`src/rtl/alu_resp_pkg.sv`:
```
// Shared definitions for the ALU request/response unit.
//   - state_t    : control FSM states (IDLE, EXEC, RESP)
//   - DATA_W     : operand / result width (8)
//   - SEL_W      : operation select width (4)
//   - OP_MAX_DEF : default highest legal select code
//   - OP_*       : ALU operation codes
package alu_resp_pkg;

    localparam int DATA_W     = 8;
    localparam int SEL_W      = 4;
    localparam int OP_MAX_DEF = 8;

    typedef enum logic [1:0] {
        ST_IDLE = 2'd0,
        ST_EXEC = 2'd1,
        ST_RESP = 2'd2
    } state_t;

    localparam logic [SEL_W-1:0] OP_ADD = 4'd0;  // {carry,out} = a + b
    localparam logic [SEL_W-1:0] OP_SUB = 4'd1;  // {borrow,out} = a - b
    localparam logic [SEL_W-1:0] OP_AND = 4'd2;
    localparam logic [SEL_W-1:0] OP_OR  = 4'd3;
    localparam logic [SEL_W-1:0] OP_XOR = 4'd4;
    localparam logic [SEL_W-1:0] OP_NOT = 4'd5;  // out = ~a
    localparam logic [SEL_W-1:0] OP_SHL = 4'd6;  // carry = a[7]
    localparam logic [SEL_W-1:0] OP_SHR = 4'd7;  // carry = a[0]
    localparam logic [SEL_W-1:0] OP_INC = 4'd8;  // {carry,out} = a + 1

endpackage

```
`src/rtl/alu_resp_unit_alu.sv`:
```
// Combinational 8-bit ALU.
// Ports:
//   a, b   : operands
//   sel    : operation code (see alu_resp_pkg OP_*)
//   out    : result
//   carry  : carry / borrow / shifted-out bit
//   flag   : zero flag for implemented codes; 0 for unimplemented codes
module alu_resp_unit_alu
    import alu_resp_pkg::*;
(
    input  logic [DATA_W-1:0] a,
    input  logic [DATA_W-1:0] b,
    input  logic [SEL_W-1:0]  sel,
    output logic [DATA_W-1:0] out,
    output logic              carry,
    output logic              flag
);

    logic [DATA_W:0] wide;
    logic            known;

    always_comb begin
        wide  = '0;
        out   = '0;
        carry = 1'b0;
        known = 1'b1;
        case (sel)
            OP_ADD: begin
                wide  = {1'b0, a} + {1'b0, b};
                out   = wide[DATA_W-1:0];
                carry = wide[DATA_W];
            end
            OP_SUB: begin
                wide  = {1'b0, a} - {1'b0, b};
                out   = wide[DATA_W-1:0];
                carry = wide[DATA_W];
            end
            OP_AND: out = a & b;
            OP_OR:  out = a | b;
            OP_XOR: out = a ^ b;
            OP_NOT: out = ~a;
            OP_SHL: begin
                out   = {a[DATA_W-2:0], 1'b0};
                carry = a[DATA_W-1];
            end
            OP_SHR: begin
                out   = {1'b0, a[DATA_W-1:1]};
                carry = a[0];
            end
            OP_INC: begin
                wide  = {1'b0, a} + {{DATA_W{1'b0}}, 1'b1};
                out   = wide[DATA_W-1:0];
                carry = wide[DATA_W];
            end
            default: known = 1'b0;
        endcase
        flag = known && (out == '0);
    end

endmodule

```
`src/rtl/alu_resp_unit.sv`:
```
// Request/response wrapper around the combinational ALU.
// A request is captured in IDLE, evaluated in EXEC, and held in RESP until
// the consumer accepts it. Select codes above OP_MAX return an error
// response with all result fields zero.
// Ports:
//   clk, rst              : clock, synchronous active-high reset
//   req_valid/req_ready   : request handshake; req_ready high only in IDLE
//   req_a, req_b          : operands
//   req_select            : operation code
//   resp_valid/resp_ready : response handshake; resp_valid high only in RESP
//   resp_out/carry/flag   : registered ALU result
//   resp_err              : request had an illegal select
//   stat_ops, stat_err    : saturating completed-response counters
// Build option: define ALU_RESP_STATS_EN to implement the statistics
// counters; otherwise stat_ops/stat_err are tied to zero.
module alu_resp_unit
    import alu_resp_pkg::*;
#(
    parameter int OP_MAX = OP_MAX_DEF,
    parameter int STAT_W = 16
) (
    input  logic              clk,
    input  logic              rst,
    input  logic              req_valid,
    output logic              req_ready,
    input  logic [DATA_W-1:0] req_a,
    input  logic [DATA_W-1:0] req_b,
    input  logic [SEL_W-1:0]  req_select,
    output logic              resp_valid,
    input  logic              resp_ready,
    output logic [DATA_W-1:0] resp_out,
    output logic              resp_carry,
    output logic              resp_flag,
    output logic              resp_err,
    output logic [STAT_W-1:0] stat_ops,
    output logic [STAT_W-1:0] stat_err
);

    state_t state, state_next;

    logic [DATA_W-1:0] op_a;
    logic [DATA_W-1:0] op_b;
    logic [SEL_W-1:0]  op_sel;

    logic [DATA_W-1:0] alu_out;
    logic              alu_carry;
    logic              alu_flag;
    logic              illegal;
    logic              accept;
    logic              deliver;

    alu_resp_unit_alu u_alu (
        .a     (op_a),
        .b     (op_b),
        .sel   (op_sel),
        .out   (alu_out),
        .carry (alu_carry),
        .flag  (alu_flag)
    );

    assign illegal = int'(op_sel) > OP_MAX;
    assign accept  = req_valid && req_ready;
    assign deliver = resp_valid && resp_ready;

    // State register
    always_ff @(posedge clk) begin
        if (rst) state <= ST_IDLE;
        else     state <= state_next;
    end

    // Next-state logic
    always_comb begin
        state_next = state;
        case (state)
            ST_IDLE: if (accept)  state_next = ST_EXEC;
            ST_EXEC:              state_next = ST_RESP;
            ST_RESP: if (deliver) state_next = ST_IDLE;
            default:              state_next = ST_IDLE;
        endcase
    end

    // Output logic
    always_comb begin
        req_ready  = (state == ST_IDLE);
        resp_valid = (state == ST_RESP);
    end

    // Operand capture on the accepting edge
    always_ff @(posedge clk) begin
        if (rst) begin
            op_a   <= '0;
            op_b   <= '0;
            op_sel <= '0;
        end else if (accept) begin
            op_a   <= req_a;
            op_b   <= req_b;
            op_sel <= req_select;
        end
    end

    // Response capture in EXEC; fields then hold through RESP
    always_ff @(posedge clk) begin
        if (rst) begin
            resp_out   <= '0;
            resp_carry <= 1'b0;
            resp_flag  <= 1'b0;
            resp_err   <= 1'b0;
        end else if (state == ST_EXEC) begin
            resp_err   <= illegal;
            resp_out   <= illegal ? '0   : alu_out;
            resp_carry <= illegal ? 1'b0 : alu_carry;
            resp_flag  <= illegal ? 1'b0 : alu_flag;
        end
    end

`ifdef ALU_RESP_STATS_EN
    // Counters advance on the response handshake and stick at all-ones
    always_ff @(posedge clk) begin
        if (rst) begin
            stat_ops <= '0;
            stat_err <= '0;
        end else if (deliver) begin
            if (stat_ops != '1)             stat_ops <= stat_ops + 1'b1;
            if (resp_err && stat_err != '1) stat_err <= stat_err + 1'b1;
        end
    end
`else
    assign stat_ops = '0;
    assign stat_err = '0;
`endif

endmodule

```
`config.mk`:
```
export PLATFORM = ihp-sg13g2
export DESIGN_NAME = alu_resp_unit
export DESIGN_NICKNAME = d
export VERILOG_FILES = /design/src/rtl/alu_resp_pkg.sv /design/src/rtl/alu_resp_unit_alu.sv /design/src/rtl/alu_resp_unit.sv
export SDC_FILE = /design/constraint.sdc
export NUM_CORES = 1
export LEC_CHECK = 0
export ABC_AREA = 1
export BUFFER_PORTS_ARGS = -buffer_cell sg13g2_buf_2
export CAP_MARGIN = 20
export CORE_ASPECT_RATIO = 1.4
export CORE_UTILIZATION = 42
export CTS_CLUSTER_SIZE = 4
export DETAILED_ROUTE_END_ITERATION = 10
export SYNTH_ARGS = -nofsm -noshare
export SYNTH_HDL_FRONTEND = slang
export SYNTH_SLANG_ARGS = --single-unit
```
`constraint.sdc`:
```
create_clock -name clk -period 2.13 [get_ports clk]
set_clock_uncertainty 0.15 [all_clocks]
set_input_delay 0 -clock clk [delete_from_list [all_inputs] [get_ports clk]]
set_output_delay 0 -clock clk [all_outputs]
set_load 0.01 [all_outputs]
```
# [Yosys cells after proc, flatten, opt, wreduce, memory -nomap -nowiden]
# Cells that the tools add are included.
[totals] ff_bits=33 wordCells=45
[op_classes] reduce_logical=8 eq_ne=12 add_sub_neg=3 n_lt_le_gt_ge=1 n_mux=9 bitwise_logic=4
[ops] operator="$pmux W8 S9" n=1
[ops] operator="$eq A4 B3 Y1 const B" n=4
[ops] operator="$add A8 B1 Y9 const B" n=1
[ops] operator="$add A8 B8 Y9" n=1
[ops] operator="$reduce_or A9 Y1" n=1
[ops] operator="$sub A8 B8 Y9" n=1
[ops] operator="$and A8 B8 Y8" n=1
[ops] operator="$eq A4 B2 Y1 const B" n=2
[ops] operator="$logic_not A8 Y1" n=1
[ops] operator="$mux W8" n=1
[ops] operator="$not A8 Y8" n=1
[ops] operator="$or A8 B8 Y8" n=1
[ops] operator="$xor A8 B8 Y8" n=1
[ops] operator="$pmux W2 S3" n=1
[ops] operator="$pmux W1 S5" n=1
[ops] operator="$eq A4 B1 Y1 const B" n=1
[ops] operator="$eq A4 B4 Y1 const B" n=1
[ops] operator="$gt A4 B4 Y1 const B" n=1
[ops] operator="$logic_not A4 Y1" n=1
[ops] operator="$mux W2" n=2
[ops] operator="$ne A2 B1 Y1 const B" n=2
[ops] operator="$logic_and A1 B1 Y1" n=3
[ops] operator="$mux W1" n=3
[ops] operator="$eq A2 B1 Y1 const B" n=1
[ops] operator="3 further kinds" n=3

# [Depth between registers and ports, before layout]
# Gate-level depths: netlist of run 1.
[depth] ltp_word=5 mapped_depth=19 mapped_depth_nobuf=19

# [Modules after synthesis]
# From an unflattened synthesis of run 1, not the netlist that was laid out.
[hier_totals] hier_cells=470 hier_area_um2=5419.1
[modules_own_cells] module="alu_resp_unit" n_inst=1 area_per_inst_um2=3360.3 cells_each=228
[modules_own_cells] module="alu_resp_unit_alu" n_inst=1 area_per_inst_um2=2058.8 cells_each=242

# [Worst setup path before layout of run 1]
# Ideal clock, no wire load.
[synth_path] path_kind="register -> register" start="register op_a[1]" end="register resp_flag" path_buffers=1 stages_incl_launch_ff=18 arrival_time_ns=1.250 path_slack_ns=0.609 path_cell_list="dfrbpq_1 > buf_16 > xnor2_1 > nand2_2 > nand2_2 > nand2_2 > nand2_2 > nand2_2 > nand2_2 > nand2_2 > nand2_2 > nand2b_2 > nand3_1 > nor2b_2 > nand3b_1 > nor2_2 > nand2_2 > a21oi_2"
[synth_via] elab_chain_cells=5 word_cells_on_any_way=11
[synth_rtl] element="start: declaration" line="alu_resp_unit.sv:41" text="logic [DATA_W-1:0] op_a;"
[synth_rtl] element="start signal: assignment" line="alu_resp_unit.sv:95" text="op_a <= req_a;"
[synth_rtl] element="$add A8 B1 Y9, or another cell as far along" line="alu_resp_unit_alu.sv:51" text="wide = {1'b0, a} + {{DATA_W{1'b0}}, 1'b1};"
[synth_rtl] element="$pmux W8 S9 *" line="alu_resp_unit_alu.sv:27" text="case (sel)"
[synth_rtl] element="$logic_not A8 Y1 *" line="alu_resp_unit_alu.sv:57" text="flag = known && (out == '0);"
[synth_rtl] element="$logic_and A1 B1 Y1 *" line="alu_resp_unit_alu.sv:57"
[synth_rtl] element="$mux W1 *" line="alu_resp_unit.sv:112" text="resp_flag <= illegal ? 1'b0 : alu_flag;"
[synth_rtl] element="end signal: assignment" line="alu_resp_unit.sv:112"
[synth_rtl] element="end: declaration" line="alu_resp_unit.sv:33" text="output logic resp_flag,"
# Every way passes the cells marked *; elsewhere a longest branch is shown, timed or not.
# A chain may end at the register's enable or synchronous reset.

# [Final worst setup path of run 1]
# Ends and elaborated chain as after synthesis.

==> results of run 1 <==
## path summary, 6_finish.rpt
kind         cells after the start  slack, ns   endpoint       from
max                             16       0.30  resp_flag    op_a[1]
min                              4      0.008    op_b[6]  req_valid
max reg2reg                     16       0.30  resp_flag    op_a[1]
min reg2reg                      2       0.17    op_b[4]    op_b[4]
## placed cells by master, fill, tap and decap left out, types with 6 or more instances in the layout
cell           synthesis  routed
buf_4                  0       9
buf_1                 41      18
nor3_1                 6       6
nand3_1               27      27
nand2_1               31      31
buf_2                  1      36
inv_1                 56      63
o21ai_1               42      42
nand2_2               22      22
nor2_2                 8       8
a22oi_1                8       8
a21oi_1               38      38
a221oi_1               6       6
tielo                  1      32
dfrbpq_1              33      33
nor2_1                40      40
tiehi                  1      33
dlygate4sd3_1          0      26
## worst register-to-register path: cells and delay by family, from the launching register on
| family | cells | stage delay (ns) |
|---|---|---|
| compound gates | 2 | 0.21 |
| buf+inv | 4 | 0.30 |
| simple gates | 10 | 0.83 |
| flops | 1 | 0.23 |
## registers in the layout, indices dropped and copies added, names as in the netlist
name and cells:
op_a 8, resp_carry 1, resp_err 1, state 2, op_sel 4, op_b 8, resp_flag 1, resp_out 8
## cell families after synthesis
logic type	count (synthesis)	share of synthesized area, %
buffers and inverters	102	14.5
XOR/XNOR	4	1.24
AO/OA/AOI/OAI	96	19.8
other	2	0.310
AND/OR/NAND/NOR	157	29.7
flip-flops	33	34.5
## through the flow
step / util [%] / setup WS [ns] / hold slack, ns
floorplan: - / 0.609 / -0.100
global placement: 48.9 / 0.350 / 0.0103
detailed placement: 48.9 / 0.318 / 0.00642
CTS: 54.4 / 0.289 / 0.000570
global route: 54.4 / 0.153 / 0.0321
finish: 54.4 / 0.299 / 0.00825
## area by class of cell
cell class | instances | area [sq um] | area share, %
multi-input cells | 257 | 2380 | 40.7
clock buffers | 9 | 131 | 2.24
clock inverters | 7 | 38.1 | 0.652
repair buffers | 80 | 882 | 15.1
inverters | 59 | 327 | 5.59
tie cells | 65 | 472 | 8.08
flip-flops and latches | 33 | 1620 | 27.7
## power by group
group          internal, W  switching [W]
logic             0.000144       0.000225
registers         0.000897      0.0000313
clock network     0.000165       0.000166
total              0.00121       0.000422
## layer usage
layer | part of all wire (%) | global-route usage (%)
Metal4 | 4.1 | 0.141
Metal3 | 39 | 10.3
Metal5 | 0 | 0
Metal2 | 57 | 20.9
## synth_stat cells (4+ instances only)
master,number,area share (%)
inv_1,56,6.5
o21ai_1,42,8.1
buf_1,41,6.4
nor2_1,40,6.2
a21oi_1,38,7.4
dfrbpq_1,33,35
nand2_1,31,4.8
nand3_1,27,5.2
nand2_2,22,5.1
a22oi_1,8,1.9
nor2_2,8,1.9
a221oi_1,6,1.9
nor3_1,6,1.2
nand4_1,5,1.2
nand2b_1,4,0.77
==> out/results.ini, run 1 <==
[run_status]
outcome=complete, no violations

[synth]
ys_types=32
ys_seq_area_share_pct=34.5
avgSynthCellArea_sq_um=11.9
syn_area_sq_mm=0.00468
synth-main-ff-cell=dfrbpq_1
yosys_warnings=1
postSynthCellCount=394
synth_seq_cells=33

[power]
power.density_mw_per_mm2=279
p_leak_nw=330
peakVddDrop_mv=4.07
finalPower_w=0.00163

[clock_network]
clk_path_buf_depth=2
clk_pin_slew_ns=0.04
tritoncts=built
cts_root_buf=buf_4
cts_setup_buffers=0
clk_latency_ns=0.23
cts_resized=0
cts_buffers=9
htree_levels=3
clock_sink_count=33
hold_buffers=26

[finish]
final_area_sq_mm=0.00584
instances_no_fill=510
layout.nets=529
drive_gt1_share_pct=16.1
area_growth_pct=24.7
n_fill_cell=654
diodes=0

[place]
dpl.hpwl_microns=8430
dp.cells=468
place_area_sq_mm=0.00525
port_buffers=36
globalplace.congestion=0.512

[floorplanning]
fp-row-count=32
core-area_sq_mm=0.0107
num_tap_cells=0
start_util_pct=43.6
num_io_pins=69
fp.dieH_microns=160
dieArea_sq_mm=0.0199
die_w_microns=124

[drt]
drt-initial-drc-count=157
post_drt_wl_per_cell_microns=20.6
route.metal3.wl_microns=4050
wl_metal2_microns=6020
wirelength_microns=10500
dr.pass1.iters=4
via_per_inst=5.19
postRouteAntennaNets=0
drc_errors=0
vias=2649
wl_metal4_microns=426

[sta]
worst_pin_slew_ns=0.239
fmaxAchievable_ghz=0.546
hold_viol_final=0
post-route-period-util_pct=86.0
min_period_ns=1.83
drv_slew=0
rsz0062_at_grt=no
setup_tns_ns=0
relSlewSlack_pct=90.5
fanout_violations=0
setup_viol=0

[global_routing]
antenna_found_initial=0
grt_pass1_wl_microns=16800
grt_pass1_vias=2675
track_usage_pct=7.49
overflow=0
grt_max_degree=9

[worst_setup_path]
crit_path_max_incr_delay_ns=0.23
crit_fanout=6
worstPathArrival_ns=1.79
worstPathCellList=buf_1 -> nand2_2 -> nor2_2 -> inv_2 -> nor2_2 -> inv_2 -> nor2_2 -> inv_2 -> nor3_2 -> nor2_1 -> a221oi_1 -> and2_1 -> nand2_2 -> nor2_2 -> nand2_2 -> a21oi_2
endpoint_kind=flop
cp-start-kind=flop
cp_top_family=simple AND/OR/NAND/NOR gates
critical_path_class=flop to flop
critPathMostFrequentCell=nor2_2
cp_num_buf_inv=4
required_ns=2.09
cpMaxStageDelayCell=dfrbpq_1

[worst_hold_path]
min_path_type=primary input to flop

[flow_run]
maxCapViolCount=0

Note: power is estimated with default switching activity, not from simulation.
==> run 2: changes to the inputs <==
- SETUP_SLACK_MARGIN: default -> 0.3
==> run 2 against run 1 <==
Worst setup slack better by 0.16 ns. Maximum frequency is 9.6% higher. Hold slack better by 0.0015 ns. Flip-flop and latch count stayed put. Sequential power hardly changed. First-iteration DRC count is 12% lower. Clock power hardly changed.
==> out/results.ini, run 2 (synthesized netlist as in run 1, its figures left out) <==
[finish]
final_util_pct=54.8  ; +0.46 points
final_area_sq_mm=0.00589  ; +0.84%
layout.nets=532  ; +0.57%
drive_gt1_share_pct=17.3  ; +1.3 points
mostFrequentLayoutCells=inv_1 (60), o21ai_1 (42), nor2_1 (40), a21oi_1 (38), buf_2 (37)
diodes=0  ; unchanged
mostFrequentLayoutCell=inv_1
area_growth_pct=25.7
reg.largest.list=op_a x8, op_b x8, resp_out x8

[sta]
rsz0062_at_grt=no
setup_tns_ns=0  ; unchanged
post-route-period-util_pct=78.4  ; -7.5 points
hold_viol_final=0  ; unchanged
hold_ws_ns=0.00977  ; +0.00151 ns
min_period_ns=1.67  ; -0.160 ns
fanout_violations=0  ; unchanged
setup_viol=0  ; unchanged
drv_slew=0  ; unchanged
worst_pin_slew_ns=0.237  ; -0.00187 ns
relSlewSlack_pct=90.5  ; about the same
fmaxAchievable_ghz=0.599  ; +9.6%

[global_routing]
antenna_found_initial=0  ; unchanged
use_metal4_pct=0.141  ; unchanged
overflow=0  ; unchanged
track_usage_pct=7.49  ; unchanged
grt_max_degree=9  ; unchanged
grt_pass1_wl_microns=16800  ; unchanged
metal3_usage_pct=10.3  ; unchanged
grt_pass1_vias=2675  ; unchanged
use_metal2_pct=20.9  ; unchanged
grt_busiest_layer=Metal2

[power]
p_sw_w=0.000422  ; about the same
intPower_w=0.00121  ; +0.34%
power_frac_clock_pct=20.2  ; about the same
p_comb_share_pct=22.8  ; about the same
power.density_mw_per_mm2=277  ; -0.56%
power_frac_seq_pct=56.9  ; about the same
p_leak_nw=328  ; -0.52%
p_sw_share_pct=25.9  ; -0.048 points
peakVddDrop_mv=4.07  ; about the same
finalPower_w=0.00163  ; +0.27%

[floorplanning]
start_util_pct=43.6  ; unchanged
die_w_microns=124  ; unchanged
fp.dieH_microns=160  ; unchanged
fp-row-count=32  ; unchanged
num_io_pins=69  ; unchanged
core-area_sq_mm=0.0107  ; unchanged
dieArea_sq_mm=0.0199  ; unchanged
num_tap_cells=0  ; unchanged

[worst_hold_path]
min_path_type=primary input to flop
hold_start=req_valid

[place]
globalplace.congestion=0.512  ; unchanged
dpl.hpwl_microns=8430  ; unchanged
port_buffers=36  ; unchanged
place_area_sq_mm=0.00525  ; unchanged

[worst_setup_path]
worstPathArrival_ns=1.63  ; -0.16 ns
cp-start-kind=flop
endpoint_kind=flop
critical_path_class=flop to flop
critPathLaunch=op_a[1]
crit_fanout=6  ; unchanged
reg2reg_from=op_a[1]
required_ns=2.09  ; about the same

[clock_network]
cts_buffers=9  ; unchanged
tritoncts=built
clk_latency_ns=0.23  ; about the same
clk_pin_slew_ns=0.04  ; about the same
clock_sink_count=33  ; unchanged
htree_levels=3  ; unchanged
clk_path_buf_depth=2  ; unchanged
cts_root_buf=buf_4

[drt]
postRouteAntennaNets=0  ; unchanged
via_per_inst=5.22  ; +0.50%
drt-initial-drc-count=138  ; -12%
dr.pass1.iters=4  ; unchanged
wirelength_microns=10600  ; +0.50%
vias=2678  ; +1.1%
drc_errors=0  ; unchanged
post_drt_wl_per_cell_microns=20.6  ; about the same

[flow_run]
maxCapViolCount=0  ; unchanged

[run_status]
outcome=complete, no violations

==> run 2: changes by cell type in the layout (fill, tap and decap cells not counted) <==
cell and change:
buf_2 +1, dfrbpq_2 +2, inv_2 +3, buf_1 +1
buf_8 +1, dfrbpq_1 -2, inv_1 -3
==> run 2: layout make-up <==
type	instances	area [sq um]
timing repair buffer	83	922
fill	651	4850
inverter	59	332
tie	65	472
clock buffer	9	131
sequential	33	1620
clock inverter	7	38.1
multi-input combinational	257	2380
==> run 2: layer usage <==
metal	share of wire, %	wire length, microns	vias up
Metal1	-	-	1459
Metal2	57	6000	1142
Metal3	39	4070	75
Metal4	4.5	477	2
Metal5	0.028	3	-
==> run 2: through the flow <==
step | std cells | worst slack (ns)
final | 513 | 0.459
after floorplan | 457 | 0.609
after global routing | 513 | 0.303
after global placement | 468 | 0.350
after CTS | 510 | 0.328
after detailed placement | 468 | 0.318
==> run 2: repair_timing <==
item | in CTS | in global routing
gates resized for setup | 1 | 6
setup buffers | 0 | 3
endpoints found under the hold margin | 25 | 0
hold buffers | 26 | 0
setup endpoints to repair | 1 | 2
pin swaps | 0 | 1
==> run 2: final timing paths <==
kind / to / slack (ns) / cells after the start
setup / recovery: resp_flag / 0.46 / 16
hold / removal: op_b[6] / 0.01 / 4
setup reg to reg: resp_flag / 0.46 / 16
hold reg to reg: op_b[4] / 0.17 / 2
==> run 2: worst max-delay path: stages, from the launching register on <==
cell and delay [ns]:
dfrbpq_2 0.22, buf_8 0.09, nand2_2 0.07, nor2_2 0.08, inv_2 0.04, nor2_2 0.06
inv_2 0.05, nor2_2 0.06, inv_2 0.05, nor3_2 0.10, nor2_1 0.06, a221oi_1 0.16
and2_1 0.14, nand2_2 0.06, nor2_2 0.06, nand2_2 0.06, a21oi_2 0.05
==> run 2: power by group through the flow <==
stage,Combinational (W),Sequential (W),Clock (W)
floorplan,0.000257,0.000931,0
global placement,0.000334,0.000937,0
detailed placement,0.000334,0.000938,0
CTS,0.000366,0.000928,0.000340
global route,0.000419,0.000934,0.000370
finish,0.000372,0.000929,0.000330
